**src/rtl/song_reader.sv**
```systemverilog
`timescale 1ns/1ps
`default_nettype none
// ============================================================================
// song_reader : walks a song's ROM entries and hands notes to the note player
// Revision    : 1.0
// ============================================================================
module song_reader #(
   parameter int SONG_W = 2,
   parameter int IDX_W  = 5,
   parameter int NOTE_W = 6,
   parameter int DUR_W  = 6
) (
   input  logic                       clk,
   input  logic                       reset,
   input  logic                       play,
   input  logic [SONG_W-1:0]          song,
   input  logic                       note_done,
   output logic [SONG_W+IDX_W-1:0]    rom_addr,
   input  logic [NOTE_W+DUR_W-1:0]    rom_data,
   output logic [NOTE_W-1:0]          note,
   output logic [DUR_W-1:0]           duration,
   output logic                       new_note,
   output logic                       song_done,
   output logic                       busy
);

   localparam logic [2:0] c_IDLE    = 3'd0;
   localparam logic [2:0] c_FETCH   = 3'd1;
   localparam logic [2:0] c_RDATA   = 3'd2;
   localparam logic [2:0] c_WAIT    = 3'd3;
   localparam logic [2:0] c_DONE    = 3'd4;
   localparam logic [2:0] c_STOPPED = 3'd5;

   logic [2:0]        r_state;
   logic [SONG_W-1:0] r_song_q;
   logic [IDX_W-1:0]  r_idx;
   logic [NOTE_W-1:0] r_note;
   logic [DUR_W-1:0]  r_duration;
   logic              r_new_note;

   logic [NOTE_W-1:0] w_rom_note;
   logic [DUR_W-1:0]  w_rom_dur;

   assign w_rom_note = rom_data[NOTE_W+DUR_W-1:DUR_W];
   assign w_rom_dur  = rom_data[DUR_W-1:0];

   always_ff @(posedge clk or negedge reset) begin
      if (!reset) begin
         r_state    <= c_IDLE;
         r_song_q   <= '0;
         r_idx      <= '0;
         r_note     <= '0;
         r_duration <= '0;
         r_new_note <= 1'b0;
      end else begin
         r_new_note <= 1'b0;
         case (r_state)
            c_IDLE: begin
               // A song change takes priority and costs one idle cycle
               if (song != r_song_q) begin
                  r_song_q <= song;
                  r_idx    <= '0;
               end else if (play) begin
                  r_state <= c_FETCH;
               end
            end
            c_FETCH: begin
               r_state <= play ? c_RDATA : c_IDLE;
            end
            c_RDATA: begin
               if (!play) begin
                  r_state <= c_IDLE;
               end else if (w_rom_dur == '0) begin
                  r_state <= c_DONE;
               end else begin
                  r_note     <= w_rom_note;
                  r_duration <= w_rom_dur;
                  r_new_note <= 1'b1;
                  r_state    <= c_WAIT;
               end
            end
            c_WAIT: begin
               // note_done coincident with new_note belongs to the previous note
               if (!play) begin
                  r_state <= c_IDLE;
               end else if (note_done && !r_new_note) begin
                  if (&r_idx) begin
                     r_state <= c_DONE;
                  end else begin
                     r_idx   <= r_idx + IDX_W'(1);
                     r_state <= c_FETCH;
                  end
               end
            end
            c_DONE: begin
               r_idx   <= '0;
               r_state <= c_STOPPED;
            end
            c_STOPPED: begin
               if (!play) begin
                  r_state <= c_IDLE;
               end
            end
            default: begin
               r_state <= c_IDLE;
            end
         endcase
      end
   end

   assign rom_addr  = {r_song_q, r_idx};
   assign note      = r_note;
   assign duration  = r_duration;
   assign new_note  = r_new_note;
   assign song_done = (r_state == c_DONE);
   assign busy      = (r_state != c_IDLE);

endmodule
`default_nettype wire
```
**config.mk**
```make
export PLATFORM = ihp-sg13g2
export DESIGN_NAME = song_reader
export DESIGN_NICKNAME = d
export VERILOG_FILES = /design/src/rtl/song_reader.sv
export SDC_FILE = /design/constraint.sdc
export NUM_CORES = 1
export LEC_CHECK = 0
export BUFFER_PORTS_ARGS = -buffer_cell sg13g2_buf_1
export CELL_PAD_IN_SITES_DETAIL_PLACEMENT = 1
export CELL_PAD_IN_SITES_GLOBAL_PLACEMENT = 2
export CORE_AREA = 20 20 103 106
export CTS_CLUSTER_DIAMETER = 30
export DETAILED_ROUTE_END_ITERATION = 7
export DIE_AREA = 0 0 123 126
export GPL_ROUTABILITY_DRIVEN = 0
export PLACE_DENSITY_LB_ADDON = 0.3
export SYNTH_ARGS = -nofsm -noshare
export SYNTH_HDL_FRONTEND = slang
export SYNTH_SLANG_ARGS = --single-unit
export TNS_END_PERCENT = 10
```
**constraint.sdc**
```tcl
create_clock -name clk -period 1.1 [get_ports clk]
set_clock_uncertainty 0.1 [all_clocks]
set_input_delay 0.055 -clock clk [delete_from_list [all_inputs] [get_ports clk]]
set_output_delay 0.055 -clock clk [all_outputs]
set_load 0.02 [all_outputs]
```
==> impl_results.md, run 1 <==
* Status: completed
* Multi-input combinational cell area at 807 um^2
* Chip height at 126 um
* Starting Density at 29.0%
* Clock buffer depth at 2
* Cell count after synthesis at 94
* Fill cell count at 484
* Antenna violations before repair at 0
* Synthesized area at 0.00199 mm^2
* Yosys top cell by area: dfrbpq_1
* Max-slew violation count at 0
* Metal3 WL at 2.05 mm
* YS warnings at 1
* Synth-to-layout area growth at 38.6%
* RSZ-0062 raised after global routing: yes
* Global-route wire length before repair at 6.89 mm
* Fmax at 0.949 GHz
* GRT Total Usage at 4.12%
* H-tree depth at 2
* Fin area at 0.00276 mm^2
* Final min period at 1.05 ns
* Register area at 0.00113 mm^2
* I/O pin count at 40
* #FFs+latches synth at 23
* Antenna Cells at 0
* Die Wd at 123 um
* PwrDens at 1090 mW/mm^2
* Max_cap viols at 0
* Internal power at 0.00220 W
* Yosys cell types at 21
* Worst-skew pair later-pin latency at 0.19 ns
* WHS at 0.0354 ns
* NumNets Final at 190
* Tap cells at 0
* Top Metal Used: Metal4
* CP arrival at 1.03 ns
* # DRC at 0
* Crit path kind: reg2reg
* Post-DP HPWL at 3.58 mm
* Via count at 934
* Sink Count at 23
* Top cells by area, synth: dfrbpq_1 57%, mux2_1 10%, mux2_2 4.0%
* Via density at 5.40
* Area after DPL at 0.00237 mm^2
* I/O Buffers at 39
* WP data required at 1.08 ns
* Worst setup margin at 0.0463 ns
* Synthesized Nets at 112
* Routed Metal2 length at 2.45 mm
* Share of cells above drive strength 1 at 13.9%
* Placement Setup Slack at 0.0352 ns
* Antenna viol nets, final at 0
* TritonCTS buffer count at 5
* Pre-antenna DRT Iters at 3
* Period Utilization, post-route at 95.8%
* Sw power at 0.000798 W
* Reg power frac at 55.3%
* Average size of a mapped cell at 21.2 um^2
* Placed cells at 146
* Combinational power share at 32.2%
* Fin util at 40.2%
* Final Hold Fails at 0
* Die area at 0.0155 mm^2
* Final Non-Filler Cells at 173
* Worst-Margin Slew at 0.197 ns
* Metal4 WL post-DR at 15 um
* HP Class: in2reg
* Core area at 0.00687 mm^2
* Sw Share at 26.6%
* Routed wire length at 4.52 mm
* CTS tree: done
* Register area share after synthesis at 56.6%
* Reg clk slew, reported paths at 0.04 ns
* Clock root buffer: buf_4
* Peak supply drop at 19.1 mV
* Max-fanout violation count at 0
* Congestion Overflow GR at 0
* Rows at 22
* DR WL/cell at 26.1 um
* Type of origin of the critical path: flop
* Prevailing post-synth register cell: dfrbpq_1
* Clock power share at 12.5%
* Area share of the largest cell type after synthesis at 56.6%
* DRT iter0 DRCs at 29
* Static Leak at 256 nW
* Number of global-route vias before repair at 1003
* Largest net degree at the start of global routing at 9
* Critical Path Sink Type: flop
* Relative slew slack at 92.1%
* Worst-path fanout max at 8
* Final Setup Violations at 0
-- registers in the layout, summed over array words and instances (netlist names) --
register and count:
r_idx 5, r_song_q 2, new_note 1, duration 6, note 6, r_state 3
-- metal layers --
metal,vias up,GRT usage (%)
Metal1,514,-
Metal2,418,10.3
Metal3,2,6.66
Metal4,0,0
Metal5,-,0
-- through the flow --
step	TNS, ns	power, W
2_1_floorplan	-0.0271	0.00227
3_3_place_gp	0	0.00257
3_5_place_dp	0	0.00260
4_1_cts	0	0.00302
5_1_grt	-0.00387	0.00317
6_report	0	0.00300
-- worst paths after layout --
| path | startpoint | end | slack, ns | depth (start not counted) |
|---|---|---|---|---|
| worst max-delay path | r_state[1]$_DFFE_PN0P_ | duration[3]$_DFFE_PN0P_ | 0.05 | 5 |
| worst min-delay path | note_done | r_state[1]$_DFFE_PN0P_ | 0.04 | 3 |
| worst max register to register | r_state[1]$_DFFE_PN0P_ | duration[3]$_DFFE_PN0P_ | 0.05 | 5 |
| worst min register to register | r_idx[2]$_DFFE_PN0P_ | r_idx[2]$_DFFE_PN0P_ | 0.20 | 1 |
| max in group asynchronous | reset | r_idx[2]$_DFFE_PN0P_ | 0.60 | 2 |
| min in group asynchronous | reset | duration[5]$_DFFE_PN0P_ | 0.09 | 1 |
-- area by class of cell --
cell class | instances | area share [%]
clock inverter | 1 | 0.197
multi-input combinational | 65 | 29.3
clock buffer | 7 | 3.16
timing repair buffer | 73 | 25.6
sequential | 23 | 41.0
inverter | 4 | 0.789
-- layout by cell type (no fill, tap or decap), drive strengths merged --
cell type / instances
and3: 2
o21ai: 6
dfrbpq: 23
nor2b: 1
inv: 5
mux2: 15
a21o: 5
nand2b: 4
buf: 65
a22oi: 3
nand2: 3
dlygate4sd3: 15
nor3: 4
xnor2: 2
nand3b: 1
or4: 1
a21oi: 5
nor2: 7
nand3: 6
-- power groups by stage --
stage	clock network (W)	logic (W)	registers, W
global route	0.000422	0.00106	0.00168
finish	0.000375	0.000965	0.00166
global placement	0	0.000910	0.00166
CTS	0.000394	0.000965	0.00166
floorplan	0	0.000475	0.00180
detailed placement	0	0.000924	0.00167
-- critical path, cell delays in order (launching register included) --
cell      delay (ns)
dfrbpq_2        0.20
nor2b_2         0.12
nand2_2         0.07
nor3_2          0.15
buf_8           0.13
mux2_2          0.17
-- synth_stat cells (3+ instances only) --
library cell,n
a21o_1,5
a21oi_1,5
a22oi_1,3
dfrbpq_1,23
inv_1,4
mux2_1,11
mux2_2,4
nand2b_1,4
nand3_1,6
nor2_1,7
nor3_2,3
o21ai_1,6
-- kinds of logic after synthesis --
| kind of cell | Yosys count | synth area share (%) |
|---|---|---|
| DFF | 23 | 56.6 |
| and+or+nand+nor | 29 | 14.6 |
| muxes | 15 | 14.0 |
| buffers and inverters | 6 | 3.46 |
| xor gates and xnor gates | 2 | 1.46 |
| AOI/OAI and AO/OA | 19 | 9.84 |
-- what timing repair did --
action | 4_1_cts | 5_1_grt
hold endpoints to repair | 15 | 0
pin swaps | 0 | 5
hold buffers | 15 | 0
resized for setup | 1 | 5
setup buffers | 0 | 4
endpoints found under the setup margin | 1 | 15
No activity file was read; power rests on OpenSTA's default activity.
==> run 2: changes to the inputs <==
--- a/config.mk
+++ b/config.mk
@@ -5,13 +5,14 @@
 export SDC_FILE = /design/constraint.sdc
 export NUM_CORES = 1
 export LEC_CHECK = 0
+export ABC_AREA = 1
 export BUFFER_PORTS_ARGS = -buffer_cell sg13g2_buf_1
 export CELL_PAD_IN_SITES_DETAIL_PLACEMENT = 1
 export CELL_PAD_IN_SITES_GLOBAL_PLACEMENT = 2
-export CORE_AREA = 20 20 103 106
+export CORE_AREA = 20 20 107 110
 export CTS_CLUSTER_DIAMETER = 30
 export DETAILED_ROUTE_END_ITERATION = 7
-export DIE_AREA = 0 0 123 126
+export DIE_AREA = 0 0 127 130
 export GPL_ROUTABILITY_DRIVEN = 0
 export PLACE_DENSITY_LB_ADDON = 0.3
 export SYNTH_ARGS = -nofsm -noshare
==> run 2 against run 1 <==
The flow now finishes with violations (setup timing); setup slack worse by 0.049 ns; fmax down 4.4%; worst hold slack improved by 0.042 ns; die area rose by 6.5%; sequential share of layout area shrank 2.2 points; area after synthesis rose by 5.8%; combinational power increased by 33%; sequential cell count did not move; final area is 5.7% higher; register-to-register slack got worse by 0.05 ns; count of clock-buffer cells in the layout is 2 lower; synthesized cell count rose by 31%; largest cell class unchanged.
==> impl_results.md, run 2 <==
* Failing checks: setup timing
* Antenna Cells at 0 (unchanged)
* Rows at 23 (+4.5%)
* Status: finished with violations
* Prevailing post-synth register cell: dfrbpq_1
* Clock root buffer: buf_4
* Largest family of logic cells by synthesized area: simple AND/OR/NAND/NOR gates
* CP arrival at 1.08 ns (+0.05 ns)
* Sink Count at 23 (unchanged)
* Synthesized area at 0.00211 mm^2 (+5.8%)
* # DRC at 0 (unchanged)
* Worst-Margin Slew at 0.188 ns (-0.00895 ns)
* Routed wire length at 5.10 mm (+13%)
* R2r endpoint: duration[2]$_DFFE_PN0P_
* Die area at 0.0165 mm^2 (+6.5%)
* Pre-antenna DRT Iters at 4 (+1)
* I/O Buffers at 39 (unchanged)
* Compound-gate portion of the synthesized area at 3.01% (-6.8 points)
* Share of cells above drive strength 1 at 18.6% (+4.8 points)
* Fin util at 38.8% (-1.4 points)
* TritonCTS buffer count at 5 (unchanged)
* Static Leak at 284 nW (+11%)
* YS warnings at 1 (unchanged)
* Crit path kind: reg2reg
* Fin area at 0.00292 mm^2 (+5.7%)
* Final Hold Fails at 0 (unchanged)
* Via count at 1041 (+11%)
* Metal4 WL post-DR at 14 um (-6.7%)
* Placement Setup Slack at -0.0495 ns (-0.0847 ns)
* Starting Density at 28.0% (-0.95 points)
* Area share of the largest cell type after synthesis at 53.5% (-3.1 points)
* Worst-path fanout max at 7 (-1)
* Worst setup margin at -0.00228 ns (-0.0486 ns)
* CP max stage cell: dfrbpq_2
* Top-count cell post-synth: nand2_1
* Antenna violations before repair at 0 (unchanged)
* Average size of a mapped cell at 17.1 um^2 (-19%)
* Simple-Gate Fraction of Synth Area at 26.4% (+12 points)
* Register area share after synthesis at 53.5% (-3.1 points)
* Max-fanout violation count at 0 (unchanged)
* Yosys top cell by area: dfrbpq_1
* Via density at 5.10 (-5.5%)
* Final Setup Violations at 3 (+3)
* NumNets Final at 223 (+17%)
* Critical Path Sink Type: flop
* Global-route wire length before repair at 7.54 mm (+9.4%)
* Type of origin of the critical path: flop
* Core area at 0.00751 mm^2 (+9.4%)
* Area after DPL at 0.00248 mm^2 (+4.6%)
* #FFs+latches synth at 23 (unchanged)
* Post-synthesis xor/xnor area fraction at 2.07% (+0.61 points)
* Final min period at 1.10 ns (+0.0486 ns)
* Final Total Pwr at 0.00333 W (+11%)
* Period Utilization, post-route at 100% (+4.4 points)
* GRT Total Usage at 4.29% (+0.17 points)
* Reg clk slew, reported paths at 0.05 ns (about the same)
* Worst R2R Path Depth at 7 (+2)
* Commonest non-fill, non-tap cell in the layout: buf_1
* I/O pin count at 40 (unchanged)
* Crit-path max cell delay at 0.21 ns (about the same)
* RSZ-0062 raised after global routing: yes
* WP data required at 1.08 ns (about the same)
* Tap cells at 0 (unchanged)
* DRT iter0 DRCs at 32 (+10%)
* Top cells by area, synth: dfrbpq_1 53%, nand2_1 9.3%, mux2_2 5.7%
* Critical path's top delay family: simple AND/OR/NAND/NOR gates
* Post-DP HPWL at 4.03 mm (+13%)
* Number of global-route vias before repair at 1118 (+11%)
* H-tree depth at 2 (unchanged)
* Worst R2R Setup Slack at -0.002 ns (-0.05 ns)
* Yosys cell types at 21 (unchanged)
* HP Class: in2async
* Antenna viol nets, final at 0 (unchanged)
* Worst Path Buf+Inv at 2 (+1)
* Relative slew slack at 92.5% (+0.36 points)
* Routed Metal2 length at 3.24 mm (+32%)
* Crit-path cells: inv_4 -> nand2_2 -> nor2_2 -> nand2_2 -> nor2_2 -> buf_8 -> mux2_2
* Chip height at 130 um (+3.2%)
* List of most frequent post-synthesis cells: 27 x nand2_1, 23 x dfrbpq_1, 13 x nor2_1, 10 x inv_1, 10 x nand3_1
* Fmax at 0.907 GHz (-4.4%)
* Synthesized Nets at 141 (+26%)
* Largest net degree at the start of global routing at 9 (unchanged)
* Commonest non-fill, non-tap cells in the layout: 55 x buf_1, 24 x nand2_1, 21 x dfrbpq_1, 14 x dlygate4sd3_1, 11 x inv_1
* Peak supply drop at 14.3 mV (-25%)
* CTS tree: done
* Reg-to-reg critical path startpoint: r_state[2]$_DFFE_PN0P_
* Max-slew violation count at 0 (unchanged)
* DR WL/cell at 25.0 um (-4.4%)
* Mux contribution to synthesized area at 10.9% (-3.2 points)
* Congestion Overflow GR at 0 (unchanged)
* Cell count after synthesis at 123 (+31%)
* Clock buffer depth at 2 (unchanged)
* Synth-to-layout area growth at 38.4%
* Max_cap viols at 0 (unchanged)
* Metal3 WL at 1.84 mm (-10%)
* Worst-skew pair later-pin latency at 0.20 ns (about the same)
* Die Wd at 127 um (+3.3%)
* PwrDens at 1140 mW/mm^2 (+5.2%)
-- run 2: cell types whose count changed after synthesis, moves of 3 or more --
cell / delta
o21ai_1: -5
nand2b_1: -4
nor2_1: +6
nand3_1: +4
nand2_2: +3
inv_1: +6
mux2_1: -5
nand2_1: +25
nor3_2: -3
a21o_1: -5
nor2_2: +3
a22oi_1: -3
-- run 2: kinds of logic (layout without fill, tap and decap cells) --
group | count (synthesis) | count (layout)
simple gates | 66 | 66
buf+inv | 12 | 93
flops | 23 | 23
mux | 12 | 12
xor+xnor | 3 | 3
compound gates | 7 | 7
-- run 2: through the flow --
stage	setup TNS (ns)	hold WS [ns]	std cells
final	-0.00277	0.0777	204
after global routing	-0.593	0.0782	204
after CTS	0	0.0683	195
after detailed placement	-0.176	0.152	175
after global placement	-0.0903	0.133	175
after floorplan	0	0.0520	123
-- run 2: worst register-to-register path: stages (launching register included) --
cell and delay [ns]:
dfrbpq_2 0.21, inv_4 0.04, nand2_2 0.09, nor2_2 0.09
nand2_2 0.05, nor2_2 0.11, buf_8 0.12, mux2_2 0.18
-- run 2: worst max path at each step --
stage,start,end,cells past startpoint
finish,r_state[2]$_DFFE_PN0P_,duration[2]$_DFFE_PN0P_,7
CTS,r_state[2]$_DFFE_PN0P_,r_idx[2]$_DFFE_PN0P_,8
floorplan,r_idx[0]$_DFFE_PN0P_,r_state[2]$_DFFE_PN0P_,6
detailed placement,r_state[0]$_DFFE_PN0P_,r_idx[2]$_DFFE_PN0P_,8
global route,r_state[0]$_DFFE_PN0P_,r_state[2]$_DFFE_PN0P_,7
global placement,r_state[0]$_DFFE_PN0P_,r_idx[3]$_DFFE_PN0P_,8
-- run 2: layout make-up --
cell class                 instances  area, um^2
multi-input combinational         88         922
clock buffer                       5        72.6
timing repair buffer              76         720
sequential                        23        1130
inverter                          11        65.3
clock inverter                     1        5.44
fill                             550        4600
-- run 2: timing repair --
item | CTS | global route
pin swaps | 0 | 6
endpoints found under the setup margin | 5 | 20
hold endpoints to repair | 14 | 0
setup buffers | 0 | 9
hold buffers | 14 | 0
resized for setup | 5 | 11
-- run 2: routing by layer --
metal | GRT usage [%] | share of wire (%) | vias to the layer above
Metal5 | 0 | 0 | -
Metal1 | - | - | 580
Metal3 | 6.03 | 36 | 2
Metal4 | 0 | 0.27 | 0
Metal2 | 11.8 | 64 | 459
-- run 2: report_power, final --
group | internal [W] | switching [W]
Combinational | 0.000575 | 0.000700
Sequential | 0.00158 | 0.000125
Clock | 0.000170 | 0.000185
